===== src/rtl/inst_encoder_loader_if.sv =====
// Descriptor-in / instruction-memory-write-out bundle for the instruction loader.
// Latency: n/a (signal bundle only).
// Backpressure: in_ready from the loader qualifies in_valid; the memory write side has none.
// Ports: in_valid/in_ready/in_last handshake, in_ctrl/in_r1/in_r2/in_wr/in_alu_func/in_imm/in_boff
//        descriptor fields, mem_we/mem_addr/mem_wdata instruction-memory write port.
interface inst_encoder_loader_if #(
    parameter int REGFILE_ADDR_WIDTH = 5,
    parameter int INST_ADDR_WIDTH    = 9
);
    logic                          in_valid;
    logic                          in_ready;
    logic                          in_last;
    logic [5:0]                    in_ctrl;
    logic [REGFILE_ADDR_WIDTH-1:0] in_r1;
    logic [REGFILE_ADDR_WIDTH-1:0] in_r2;
    logic [REGFILE_ADDR_WIDTH-1:0] in_wr;
    logic [3:0]                    in_alu_func;
    logic [15:0]                   in_imm;
    logic [INST_ADDR_WIDTH-1:0]    in_boff;
    logic                          mem_we;
    logic [INST_ADDR_WIDTH-1:0]    mem_addr;
    logic [31:0]                   mem_wdata;

    // Host / descriptor source side.
    modport master (
        output in_valid, in_last, in_ctrl, in_r1, in_r2, in_wr, in_alu_func, in_imm, in_boff,
        input  in_ready, mem_we, mem_addr, mem_wdata
    );

    // Loader side.
    modport slave (
        input  in_valid, in_last, in_ctrl, in_r1, in_r2, in_wr, in_alu_func, in_imm, in_boff,
        output in_ready, mem_we, mem_addr, mem_wdata
    );
endinterface


===== src/rtl/inst_encoder_loader.sv =====
// Encodes field-level descriptors into 32-bit decode-stage words and writes them to sequential imem addresses.
// Latency: 1 cycle from descriptor accept to registered mem_we/mem_addr/mem_wdata; 1 word/cycle.
// Backpressure: in_ready high only while loading; drops the cycle after the terminating accept.
// Ports: clk, reset (sync, active-high), start/base_addr (begin a load), bus (descriptor in + imem write out),
//        prog_done (level), word_count (words written since start), err_illegal/err_overflow (sticky per load).
module inst_encoder_loader #(
    parameter int REGFILE_ADDR_WIDTH = 5,
    parameter int INST_ADDR_WIDTH    = 9
) (
    input  logic                       clk,
    input  logic                       reset,
    input  logic                       start,
    input  logic [INST_ADDR_WIDTH-1:0] base_addr,
    inst_encoder_loader_if.slave       bus,
    output logic                       prog_done,
    output logic [INST_ADDR_WIDTH:0]   word_count,
    output logic                       err_illegal,
    output logic                       err_overflow
);
    localparam logic [1:0] S_IDLE = 2'd0;
    localparam logic [1:0] S_LOAD = 2'd1;
    localparam logic [1:0] S_DONE = 2'd2;

    localparam logic [INST_ADDR_WIDTH-1:0] ADDR_TOP = '1;
    localparam logic [INST_ADDR_WIDTH-1:0] ADDR_ONE = INST_ADDR_WIDTH'(1);
    localparam logic [INST_ADDR_WIDTH:0]   WC_ONE   = (INST_ADDR_WIDTH + 1)'(1);

    logic [1:0]                    state;
    logic [INST_ADDR_WIDTH-1:0]    addr_ptr;
    logic                          accept;
    logic                          is_branch;
    logic                          illegal;
    logic                          at_top;
    logic [31:0]                   enc_word;
    logic [REGFILE_ADDR_WIDTH-1:0] f_r1;
    logic [REGFILE_ADDR_WIDTH-1:0] f_r2;
    logic [REGFILE_ADDR_WIDTH-1:0] f_wr;

    // in_ctrl = {wr_en, beq, bneq, imm_sel, mem_write, mem_reg_sel}
    assign f_r1      = bus.in_r1;
    assign f_r2      = bus.in_r2;
    assign f_wr      = bus.in_wr;
    assign is_branch = bus.in_ctrl[4] | bus.in_ctrl[3];
    assign illegal   = bus.in_ctrl[4] & bus.in_ctrl[3];
    assign at_top    = (addr_ptr == ADDR_TOP);

    // in_ready decodes straight from the state register, so it is glitch-free and registered.
    assign bus.in_ready = (state == S_LOAD);
    assign accept       = bus.in_valid & bus.in_ready;

    // imm_sel wins over the branch bits; unused field bits are zero.
    always_comb begin
        enc_word        = '0;
        enc_word[31:26] = bus.in_ctrl;
        enc_word[25:21] = f_r1;
        enc_word[20:16] = f_r2;
        if (bus.in_ctrl[2]) begin
            enc_word[15:0] = bus.in_imm;
        end else if (is_branch) begin
            enc_word[INST_ADDR_WIDTH-1:0] = bus.in_boff;
        end else begin
            enc_word[15:11] = f_wr;
            enc_word[3:0]   = bus.in_alu_func;
        end
    end

    always_ff @(posedge clk) begin
        if (reset) begin
            state         <= S_IDLE;
            addr_ptr      <= '0;
            bus.mem_we    <= 1'b0;
            bus.mem_addr  <= '0;
            bus.mem_wdata <= '0;
            prog_done     <= 1'b0;
            word_count    <= '0;
            err_illegal   <= 1'b0;
            err_overflow  <= 1'b0;
        end else begin
            bus.mem_we <= 1'b0;
            case (state)
                S_IDLE, S_DONE: begin
                    if (start) begin
                        state        <= S_LOAD;
                        addr_ptr     <= base_addr;
                        word_count   <= '0;
                        prog_done    <= 1'b0;
                        err_illegal  <= 1'b0;
                        err_overflow <= 1'b0;
                    end
                end
                S_LOAD: begin
                    if (accept) begin
                        if (illegal) begin
                            // Dropped without consuming an address, but still ends the load if last.
                            err_illegal <= 1'b1;
                            if (bus.in_last) begin
                                state     <= S_DONE;
                                prog_done <= 1'b1;
                            end
                        end else begin
                            bus.mem_we    <= 1'b1;
                            bus.mem_addr  <= addr_ptr;
                            bus.mem_wdata <= enc_word;
                            word_count    <= word_count + WC_ONE;
                            // Pointer parks at the top address rather than wrapping to 0.
                            if (!at_top) begin
                                addr_ptr <= addr_ptr + ADDR_ONE;
                            end
                            if (bus.in_last) begin
                                state     <= S_DONE;
                                prog_done <= 1'b1;
                            end else if (at_top) begin
                                state        <= S_DONE;
                                prog_done    <= 1'b1;
                                err_overflow <= 1'b1;
                            end
                        end
                    end
                end
                default: state <= S_IDLE;
            endcase
        end
    end
endmodule


===== src/flat_wrapper.sv =====
// flat-port wrapper written by rule: the top's interface ports become plain ports
module inst_encoder_loader_flat 
#(
    parameter int REGFILE_ADDR_WIDTH = 5,
    parameter int INST_ADDR_WIDTH    = 9
)
  (clk, reset, start, base_addr, prog_done, word_count, err_illegal, err_overflow, bus_in_valid, bus_in_last, bus_in_ctrl, bus_in_r1, bus_in_r2, bus_in_wr, bus_in_alu_func, bus_in_imm, bus_in_boff, bus_in_ready, bus_mem_we, bus_mem_addr, bus_mem_wdata);
  inst_encoder_loader_if #(.REGFILE_ADDR_WIDTH(REGFILE_ADDR_WIDTH), .INST_ADDR_WIDTH(INST_ADDR_WIDTH)) bus_i ();
  input  logic clk;
  input  logic reset;
  input  logic start;
  input  logic [INST_ADDR_WIDTH-1:0] base_addr;
  output logic prog_done;
  output logic [INST_ADDR_WIDTH:0] word_count;
  output logic err_illegal;
  output logic err_overflow;
  input wire logic [$bits(bus_i.in_valid)-1:0] bus_in_valid;
  input wire logic [$bits(bus_i.in_last)-1:0] bus_in_last;
  input wire logic [$bits(bus_i.in_ctrl)-1:0] bus_in_ctrl;
  input wire logic [$bits(bus_i.in_r1)-1:0] bus_in_r1;
  input wire logic [$bits(bus_i.in_r2)-1:0] bus_in_r2;
  input wire logic [$bits(bus_i.in_wr)-1:0] bus_in_wr;
  input wire logic [$bits(bus_i.in_alu_func)-1:0] bus_in_alu_func;
  input wire logic [$bits(bus_i.in_imm)-1:0] bus_in_imm;
  input wire logic [$bits(bus_i.in_boff)-1:0] bus_in_boff;
  output wire logic [$bits(bus_i.in_ready)-1:0] bus_in_ready;
  output wire logic [$bits(bus_i.mem_we)-1:0] bus_mem_we;
  output wire logic [$bits(bus_i.mem_addr)-1:0] bus_mem_addr;
  output wire logic [$bits(bus_i.mem_wdata)-1:0] bus_mem_wdata;
  assign bus_i.in_valid = bus_in_valid;
  assign bus_i.in_last = bus_in_last;
  assign bus_i.in_ctrl = bus_in_ctrl;
  assign bus_i.in_r1 = bus_in_r1;
  assign bus_i.in_r2 = bus_in_r2;
  assign bus_i.in_wr = bus_in_wr;
  assign bus_i.in_alu_func = bus_in_alu_func;
  assign bus_i.in_imm = bus_in_imm;
  assign bus_i.in_boff = bus_in_boff;
  assign bus_in_ready = bus_i.in_ready;
  assign bus_mem_we = bus_i.mem_we;
  assign bus_mem_addr = bus_i.mem_addr;
  assign bus_mem_wdata = bus_i.mem_wdata;
  inst_encoder_loader #(.REGFILE_ADDR_WIDTH(REGFILE_ADDR_WIDTH), .INST_ADDR_WIDTH(INST_ADDR_WIDTH)) u_core (.clk(clk), .reset(reset), .start(start), .base_addr(base_addr), .bus(bus_i), .prog_done(prog_done), .word_count(word_count), .err_illegal(err_illegal), .err_overflow(err_overflow));
endmodule

===== config.mk =====
export PLATFORM = asap7
export DESIGN_NAME = inst_encoder_loader_flat
export DESIGN_NICKNAME = d
export VERILOG_FILES = /design/src/rtl/inst_encoder_loader_if.sv /design/src/rtl/inst_encoder_loader.sv /design/src/flat_wrapper.sv
export SDC_FILE = /design/constraint.sdc
export NUM_CORES = 1
export LEC_CHECK = 0
export BUFFER_PORTS_ARGS = -buffer_cell BUFx2_ASAP7_75t_R
export CORE_MARGIN = 1
export CORE_UTILIZATION = 53
export CORNER = WC
export DETAILED_ROUTE_END_ITERATION = 6
export PLACE_DENSITY = 0.82
export SLEW_MARGIN = 15
export SYNTH_ARGS = -nofsm -noshare
export SYNTH_HDL_FRONTEND = slang
export SYNTH_SLANG_ARGS = --single-unit

===== constraint.sdc =====
# times in ps, capacitances in fF
create_clock -name clk -period 530 [get_ports clk]
set_clock_uncertainty 20 [all_clocks]
set_input_delay 106 -clock clk [delete_from_list [all_inputs] [get_ports clk]]
set_output_delay 106 -clock clk [all_outputs]
set_load 3 [all_outputs]

Word-level counts from Yosys, hierarchy flattened. Index checks and enable logic that the tools add are counted.

Add/subtract/negate cells: 2. Eq/ne operators: 12. Mux-type cells: 37. Bitwise gates (word level): 6. Reduce and logical (&&, ||, !) cells: 11.

Operators by type and width (number): $mux 9 (5); $mux 10 (3); $pmux 10 s2 (1); $pmux 9 s2 (1); $mux 5 (3); $mux 2 (7); $ne 2x2->1 const B (7); $mux 1 (12); $reduce_and 4->1 (3); $add 10x1->10 const B (1); $reduce_and 5->1 (2); $add 9x1->9 const B (1); $eq 9x9->1 const B (1); $ne 3x3->1 const B (2); $pmux 1 s2 (3); $reduce_and 6->1 (1); $mux 4 (1); $pmux 2 s2 (1); $not 1->1 (3); $reduce_and 3->1 (1); $reduce_or 3->1 (1); $and 1x1->1 (2); $eq 2x1->1 const B (1); $eq 2x2->1 const B (1); other kinds (4) (4).

Flip-flop bits (word level): 66. Output and inout port bits: 56. Word-level logic and storage cells: 77.

Longest topological paths before layout. Gate-level depths: netlist of run 1.

Depth in word-level cells: 6. Mapped depth: 8. Gate-level depth less buffers: 6.

Worst setup path after synthesis of run 1. Ideal clock, no wire load.

Path type: input-to-reg. From: in bus_in_ctrl[3]. To: reg u_core.word_count[9]. Arrival time: 390.2 ps. Data required time: 480.8 ps. Path slack: 90.6 ps. Cell stages on the path: 7. Path buffers: 2. Path through: BUFx6f > AND2x4 > OR4x2 > BUFx6f > AO211x2 > OAI21x1 > AND3x2.

Cells in the longest elaborated chain, start to end: 3.

Ends and longest elaborated chain: from (decl) (line flat_wrapper.sv:19) `input wire logic [$bits(bus_i.in_ctrl)-1:0] bus_in_ctrl;`; $and 1x1->1 (line inst_encoder_loader.sv:44) `assign illegal = bus.in_ctrl[4] & bus.in_ctrl[3];`; $ne 2x2->1 (no line); $reduce_and 4->1 (no line); to (signal assigned) (line inst_encoder_loader.sv:104) `word_count <= word_count + WC_ONE;`; to (decl) (line inst_encoder_loader.sv:16) `output logic [INST_ADDR_WIDTH:0] word_count,`.

No other way between the ends. A chain may end at the register's enable or synchronous reset.

Final worst setup path of run 1.
From: reg u_core.state[0]. To: out bus_in_ready.

Cells in the longest elaborated chain, start to end: 1.

Ends and longest elaborated chain: from (decl) (line inst_encoder_loader.sv:28) `logic [1:0] state;`; from (signal assigned) (line inst_encoder_loader.sv:69) `state <= S_IDLE;`; from (signal assigned) (line inst_encoder_loader.sv:83) `state <= S_LOAD;`; from (signal assigned) (line inst_encoder_loader.sv:97) `state <= S_DONE;`; $eq 2x1->1 (line inst_encoder_loader.sv:48) `assign bus.in_ready = (state == S_LOAD);`; to (decl) (line flat_wrapper.sv:26) `output wire logic [$bits(bus_i.in_ready)-1:0] bus_in_ready;`.

No other way between the ends.

==> results of run 1 <==
## worst max-delay path: cells and delay by family (launching register included)
kind | cells | cell delay [ps]
and+or+nand+nor | 1 | 21
buffers and inverters | 3 | 153
DFF | 1 | 101
## cell usage after synthesis (all sizes together)
master,n
OAI21,3
OR4,7
XNOR2,6
AND5,1
AO211,1
NOR3,1
OR5,1
AOI211,1
AO221,10
NOR2,6
AO32,8
AO22,1
INV,73
AO21,23
AOI21,6
BUF,67
DFFHQN,66
AND3,9
OR2,19
OR3,8
AND4,2
NAND2,21
AND2,22
OA21,13
OA211,44
## power groups by stage
stage               clock network, uW  logic [uW]  registers (uW)
global placement                    0        48.9             134
global route                     82.7        52.3             129
floorplan                           0        44.6             133
detailed placement                  0        49.5             134
CTS                              78.7        50.1             129
finish                           78.3        49.8             129
## metrics by stage
step	hold WS (ps)	setup WS (ps)	std cells	power, uW	instance area, um^2
2_1_floorplan	62.5	90.6	419	178	51.1
3_3_place_gp	69.9	57.6	549	183	56.2
3_5_place_dp	65.0	49.4	549	184	56.2
4_1_cts	28.2	35.3	566	258	57.9
5_1_grt	23.1	14.1	566	264	57.9
6_report	29.9	32.5	566	257	57.9
## timing repair
item | in CTS | in global routing
endpoints found under the hold margin | 0 | 0
hold buffers | 0 | 0
setup endpoints to repair | 1 | 0
setup buffers | 1 | 0
## cells by family (layout without fill, tap and decap cells)
group	Yosys count	after routing
xor+xnor	6	6
simple gates	97	97
compound gates	110	110
flops	66	66
buf+inv	140	215
## registers in the layout (all words and copies together), names as in the netlist
name and count:
u_core.prog_done 1, u_core.addr_ptr 9, u_core.err_illegal 1, u_core.state 2, u_core.bus.mem_wdata 32, u_core.err_overflow 1
u_core.bus.mem_addr 9, u_core.word_count 10, u_core.bus.mem_we 1
## routing by layer
metal | global-route usage [%] | part of all wire, %
M7 | 0 | 0
M6 | 0 | 0
M5 | 3.67 | 6.7
M4 | 3.55 | 12
M3 | 16.8 | 47
M2 | 18.4 | 35
## worst min path at each step
stage                                          endpoint  cells past startpoint
detailed placement  u_core.bus.mem_addr[0]$_SDFFE_PP0P_                      1
global placement    u_core.bus.mem_addr[0]$_SDFFE_PP0P_                      1
CTS                     u_core.addr_ptr[5]$_SDFFE_PP0P_                      2
global route            u_core.addr_ptr[5]$_SDFFE_PP0P_                      2
finish                  u_core.addr_ptr[7]$_SDFFE_PP0P_                      2
floorplan           u_core.bus.mem_addr[0]$_SDFFE_PP0P_                      1
## cell type report
| type | instances | area, um^2 | area share, % |
|---|---|---|---|
| clock buffer | 11 | 1.21 | 2.09 |
| clock inverter | 5 | 0.408 | 0.705 |
| inverter | 73 | 3.22 | 5.57 |
| multi-input combinational | 213 | 22.3 | 38.6 |
| sequential | 66 | 19.2 | 33.2 |
| tap | 72 | 2.10 | 3.63 |
| timing repair buffer | 126 | 9.37 | 16.2 |
==> flow_summary.toml, run 1 <==
[status]
outcome = "complete, no violations"

[die]
core.rowCount = 36
io_pins = 120
die_y_um = 11.8
die_x_um = 11.8
coreArea_um2 = 95.0
fp.dieArea_um2 = 140
start_util_pct = 53.7

[drt]
dr.first_iter.drc_count = 140
via_per_inst = 6.67
firstDrtPassIters = 4
via_count = 3774
wl_m4_um = 115
drc = 0
wirelength_um = 993
m2_length_um = 346
ant_nets = 0
wl_m3_um = 464
wl_per_cell_um = 1.75

[worst_setup_path]
critPathCaptureType = "output port"
crit_type = "flop to output port"
r2r_cells = 5
r2r_end = "u_core.addr_ptr[5]$_SDFFE_PP0P_"
timing.rr.start = "u_core.addr_ptr[0]$_SDFFE_PP0P_"
crit_path_start = "u_core.state[0]$_SDFFE_PP0P_"
r2r_slack_ps = 59
endpoint = "bus_in_ready"
crit_path_max_incr_delay_ps = 101
cp.arrival_ps = 372
crit_path_start_kind = "flop"
worst_ep_required_time_ps = 404
crit_chain = "INVx2 > NAND2x1 > INVx1 > BUFx2"
crit_path_top_delay_cell = "DFFHQNx1"
worstPathMaxFanout = 11

[power_and_ir_drop]
clkPwrFrac_pct = 30.5
ir_worst_vdd_v = 0.00165
switching_share_pct = 28.4
seqPwrFrac_pct = 50.1
combPwrFrac_pct = 19.4
p_leak_uw = 0.772
power.density_mw_per_mm2 = 4440
p_switching_uw = 72.9
p_int_uw = 183

[clocking]
cts_resized = 0
clk_path_buf_depth = 2
cts_tree = "built"
clk_pin_slew_ps = 56
root_buffer = "BUFx2"
htree_levels = 3
cts_inserted_buffers = 9
clock_latency_ps = 95
cts.sinks = 66

[sta]
worst_pin_slew_ps = 119
fin_crit_ps = 498
finalSetupViolations = 0
timing.slew.headroom_pct = 62.8
min_period_over_period_pct = 93.9
fmax_mhz = 2010
fin_tns_setup_ps = 0
rsz0062_at_grt = "no"
final-hold-violation-count = 0
report.final.slew_viol_count = 0

[final_layout]
post-route-util_pct = 60.9
syn_to_final_growth_pct = 13.4
final_common_cell = "BUFx2"
final_cell_mix = "BUFx2 (132), INVx1 (71), DFFHQNx1 (66)"
nets = 553
drive_gt1_share_pct = 50.8
fill_cells = 534
num_antenna_cells = 0

[min_path]
hold_path.class = "input pin to flop"
hold_path.startpoint = "reset"

[synthesis]
synth.area.top_cells = "DFFHQNx1 (38%), OA211x2 (10%), INVx1 (6.2%), BUFx2 (5.3%), BUFx6f (4.6%)"
yosys_register_bits = 66
yosys.area.top_type = "DFFHQNx1"
synth_cells = 419
synth_seq_area_share_pct = 37.7
synth_comb_area_leader = "compound AO/OA/AOI/OAI gates"
synth_compound_area_share_pct = 24.4
yosys.area_share.simple_pct = 17.4
syn_avg_cell_area_um2 = 0.122
netlist-cell-type-count = 34
synth_top_area_share_pct = 37.7
synth_fa_ha_area_share_pct = 0
netlist_area_um2 = 51.1
synthXorXnorAreaFrac_pct = 1.91
yosysWarnings = 1
synth_nets = 483

[grt]
grt_pass1_wl_um = 1560
grt_remaining_overflow = 0
grt_pass1_vias = 3672
grt_max_degree = 40
grt_usage_pct = 8.61

[flow_run]
maxCapViolations = 0

[placement]
gp_congestion = 0.541
port_buffers = 119
dp_hpwl_um = 769
Note: power is estimated with default switching activity, not from simulation.
==> inputs of run 2 (changes only) <==
Settings changed: RECOVER_POWER set to 50.
==> flow_summary.toml, run 2 (synthesis gave the netlist of run 1 again) <==
[status]
outcome = "complete, no violations"

[drt]
wirelength_um = 993
via_per_inst = 6.65
via_count = 3766
wl_per_cell_um = 1.75
dr.first_iter.drc_count = 142
drc = 0
ant_nets = 0
firstDrtPassIters = 4

[placement]
dp.cells = 549
gp_congestion = 0.541
port_buffers = 119
placed_area_um2 = 56.2
dp_hpwl_um = 769
pre_cts_slack_ps = 49.4

[power_and_ir_drop]
clkPwrFrac_pct = 30.5
p_leak_uw = 0.769
ir_worst_vdd_v = 0.00165
power.density_mw_per_mm2 = 4440
p_switching_uw = 72.9
combPwrFrac_pct = 19.4
p_int_uw = 183
seqPwrFrac_pct = 50.1
switching_share_pct = 28.4
total_power_uw = 257

[clocking]
cts_inserted_buffers = 9
htree_levels = 3
clk_pin_slew_ps = 56
clock_latency_ps = 95
cts_tree = "built"
cts.sinks = 66
clk_path_buf_depth = 2
ctsHoldBuffers = 0
root_buffer = "BUFx2"

[final_layout]
top_regs = "u_core.bus.mem_wdata x32, u_core.word_count x10"
drive_gt1_share_pct = 50.6
nets = 553
final_common_cell = "BUFx2"
num_antenna_cells = 0
fin_area_um2 = 57.8
final_cell_mix = "BUFx2 (133), INVx1 (71), DFFHQNx1 (66)"
fin_cells = 566
largest_reg_flops = 32
syn_to_final_growth_pct = 13.2
top_register = "u_core.bus.mem_wdata"

[sta]
fin_ws_ps = 29.7
fin_tns_setup_ps = 0
report.final.slew_viol_count = 0
timing.slew.headroom_pct = 36.7
rsz0062_at_grt = "no"
min_period_over_period_pct = 94.4
worst_pin_slew_ps = 203
final-hold-violation-count = 0
finalSetupViolations = 0
fin_crit_ps = 500
fmax_mhz = 2000

[die]
core.rowCount = 36
die_x_um = 11.8
coreArea_um2 = 95.0
io_pins = 120
fp.dieArea_um2 = 140
start_util_pct = 53.7
die_y_um = 11.8

[grt]
grt_pass1_wl_um = 1560
grt_usage_pct = 8.61
grt_max_degree = 40
grt_pass1_vias = 3672
grt_remaining_overflow = 0

[worst_setup_path]
crit_path_top_delay_cell = "DFFHQNx1"
crit_chain = "INVx2 > NAND2x1 > INVx1 > BUFx2"
crit_type = "flop to output port"
worst_ep_required_time_ps = 404
r2r_slack_ps = 31
cp.arrival_ps = 374
worstPathMaxFanout = 11
cpLargestDelayFamily = "buffers and inverters"
critPathCaptureType = "output port"
crit_path_start_kind = "flop"
path_buf_inv = 3
crit_path_max_incr_delay_ps = 101

[flow_run]
maxCapViolations = 0

[min_path]
hold_path.class = "input pin to flop"
[run 2: worst reg2reg max path: cells and delay by family (launching register included)]
kind	cells	stage delay (ps)
AND/OR/NAND/NOR	1	59
flip-flops	1	101
AO/OA/AOI/OAI	3	174
buffers and inverters	2	142
[run 2: metal layers]
| layer | track usage, % | part of all wire [%] | routed length, um | vias up |
|---|---|---|---|---|
| M1 | - | - | - | 1494 |
| M2 | 18.4 | 35 | 349 | 1923 |
| M3 | 16.8 | 46 | 461 | 266 |
| M4 | 3.55 | 11 | 113 | 83 |
| M5 | 3.67 | 6.8 | 68 | 0 |
| M6 | 0 | 0 | 0 | 0 |
| M7 | 0 | 0 | 0 | - |
[run 2: area by class of cell]
type                            count  area, um^2
Clock inverter                      5       0.408
Clock buffer                       11        1.21
Multi-Input combinational cell    213        22.3
Inverter                           73        3.22
Sequential cell                    66        19.2
Timing Repair Buffer              126        9.33
Fill cell                         537        37.2
Tap cell                           72        2.10
[run 2: path summary, 6_finish.rpt]
check | startpoint | to | cells past startpoint
setup / recovery | u_core.state[0]$_SDFFE_PP0P_ | bus_in_ready | 4
hold / removal | reset | u_core.addr_ptr[7]$_SDFFE_PP0P_ | 2
setup reg to reg | u_core.state[0]$_SDFFE_PP0P_ | u_core.addr_ptr[2]$_SDFFE_PP0P_ | 6
hold reg to reg | u_core.bus.mem_addr[0]$_SDFFE_PP0P_ | u_core.bus.mem_addr[0]$_SDFFE_PP0P_ | 1
[run 2: repair_timing]
action | 4_1_cts | 5_1_grt
setup buffers | 1 | 0
endpoints found under the setup margin | 1 | 0
gates resized for setup | 0 | 0
[run 2: power by group through the flow]
stage          clock (uW)  sequential (uW)  combinational, uW
3_5_place_dp            0              134               49.5
3_3_place_gp            0              134               48.9
2_1_floorplan           0              133               44.6
6_report             78.3              129               49.8
4_1_cts              78.7              129               50.1
5_1_grt              82.7              129               52.3
[run 2: per-stage QoR]
stage	utilization, %	hold slack, ps
4_1_cts	60.9	28.2
2_1_floorplan	-	62.5
6_report	60.9	29.1
3_3_place_gp	59.1	69.9
5_1_grt	60.9	23.1
3_5_place_dp	59.1	65.0
==> inputs of run 3 (changes only) <==
Clock period 530 ps to 540 ps, I/O delays scaled along.
==> flow_summary.toml, run 3 (synthesis gave the netlist of run 1 again) <==
[power_and_ir_drop]
combPwrFrac_pct = 16.8
ir_worst_vdd_v = 0.00217
switching_share_pct = 24.8
p_leak_uw = 0.794
p_switching_uw = 72.4
power.density_mw_per_mm2 = 4950
clkPwrFrac_pct = 39.8
seqPwrFrac_pct = 43.4
p_int_uw = 218

[sta]
min_period_over_period_pct = 93.0
fmax_mhz = 1990
final-hold-violation-count = 0
fin_crit_ps = 502
finalSetupViolations = 0
timing.slew.headroom_pct = 57.4
worst_pin_slew_ps = 136
fin_tns_setup_ps = 0
report.final.slew_viol_count = 0
rsz0062_at_grt = "no"

[drt]
wl_m4_um = 122
via_per_inst = 6.74
wirelength_um = 1020
wl_per_cell_um = 1.79
firstDrtPassIters = 4
m2_length_um = 356
dr.first_iter.drc_count = 95
wl_m3_um = 468
via_count = 3813
ant_nets = 0
drc = 0

[clocking]
cts.sinks = 66
clk_pin_slew_ps = 55
clk_path_buf_depth = 2
htree_levels = 3
cts_tree = "built"
clock_latency_ps = 95
root_buffer = "BUFx2"
cts_inserted_buffers = 9
ctsHoldBuffers = 0

[final_layout]
largest_reg_flops = 32
final_common_cell = "BUFx2"
nets = 553
syn_to_final_growth_pct = 15.2
fill_cells = 496
num_antenna_cells = 0
top_register = "u_core.bus.mem_wdata"
top_regs = "u_core.bus.mem_wdata x32, u_core.word_count x10"
drive_gt1_share_pct = 50.8
post-route-util_pct = 61.9
final_cell_mix = "BUFx2 (133), INVx1 (71), DFFHQNx1 (66)"

[die]
coreArea_um2 = 95.0
core.rowCount = 36
io_pins = 120
die_x_um = 11.8
start_util_pct = 53.7
fp.dieArea_um2 = 140
die_y_um = 11.8

[worst_setup_path]
crit_path_max_incr_delay_ps = 102
crit_type = "flop to output port"
r2r_cells = 5
crit_path_start = "u_core.state[0]$_SDFFE_PP0P_"
timing.rr.start = "u_core.addr_ptr[0]$_SDFFE_PP0P_"
worstPathMaxFanout = 11
r2r_slack_ps = 70
crit_path_top_delay_cell = "DFFHQNx1"
crit_path_start_kind = "flop"
critPathCaptureType = "output port"
cp.arrival_ps = 374
r2r_end = "u_core.addr_ptr[5]$_SDFFE_PP0P_"
crit_chain = "INVx2 > NAND2x1 > INVx1 > BUFx2"
worst_ep_required_time_ps = 412

[placement]
dp_hpwl_um = 769
port_buffers = 119
gp_congestion = 0.536

[grt]
grt_pass1_vias = 3752
grt_pass1_wl_um = 1610
grt_remaining_overflow = 0
grt_usage_pct = 8.90
grt_max_degree = 33

[flow_run]
maxCapViolations = 0

[min_path]
hold_path.class = "input pin to flop"
whs_path_depth = 2
hold_path.startpoint = "reset"
min_to = "u_core.addr_ptr[7]$_SDFFE_PP0P_"

[status]
outcome = "complete, no violations"
-- run 3: cell count changes in the layout (fill, tap and decap cells not counted), sizes merged --
| cell | before | now |
|---|---|---|
| BUF | 137 | 141 |
| INV | 78 | 74 |
-- run 3: stage by stage --
step	total power (uW)	std cells	setup WS (ps)	instance area (um^2)	hold slack (ps)
after global placement	180	549	64.9	56.2	65.9
final	291	566	37.7	58.8	31.0
after CTS	292	565	8.70	58.8	28.1
after floorplan	174	419	98.6	51.1	62.5
after global routing	299	566	19.0	58.8	25.5
after detailed placement	180	549	58.8	56.2	66.0
-- run 3: power groups by stage --
stage	Sequential, uW	Combinational [uW]	Clock (uW)
global placement	132	48.2	0
global route	127	51.4	121
detailed placement	132	48.5	0
floorplan	131	43.7	0
finish	127	49.0	116
CTS	127	48.7	117
-- run 3: final cells by class --
| type | count | area, um^2 | share of cell area (%) |
|---|---|---|---|
| Inverter | 73 | 3.22 | 5.48 |
| Tap cell | 72 | 2.10 | 3.57 |
| Multi-Input combinational cell | 213 | 22.3 | 37.9 |
| Clock inverter | 1 | 0.117 | 0.198 |
| Clock buffer | 15 | 2.49 | 4.24 |
| Timing Repair Buffer | 126 | 9.33 | 15.9 |
| Sequential cell | 66 | 19.2 | 32.7 |
-- run 3: per-layer routing --
layer	part of all wire [%]	track usage [%]
M5	6.7	3.77
M7	0	0
M4	12	3.31
M3	46	17.7
M2	35	19.0
M6	0	0
-- run 3: repair_timing --
action	CTS	global route
setup endpoints to repair	0	1
setup buffers	0	1
gates resized for setup	0	0
-- run 3: how the worst max path moves through the flow --
stage | endpoint | slack (ps) | cells after the start
2_1_floorplan | u_core.word_count[9]$_SDFFE_PP0P_ | 99 | 7
3_3_place_gp | u_core.addr_ptr[0]$_SDFFE_PP0P_ | 65 | 7
3_5_place_dp | u_core.addr_ptr[0]$_SDFFE_PP0P_ | 59 | 7
4_1_cts | bus_in_ready | 9 | 4
5_1_grt | bus_in_ready | 19 | 4
6_report | bus_in_ready | 38 | 4
-- run 3: worst max-delay path: cells and delay by family (launching register included) --
family | cells | cell delay (ps)
buffers and inverters | 3 | 156
DFF | 1 | 102
and+or+nand+nor | 1 | 21
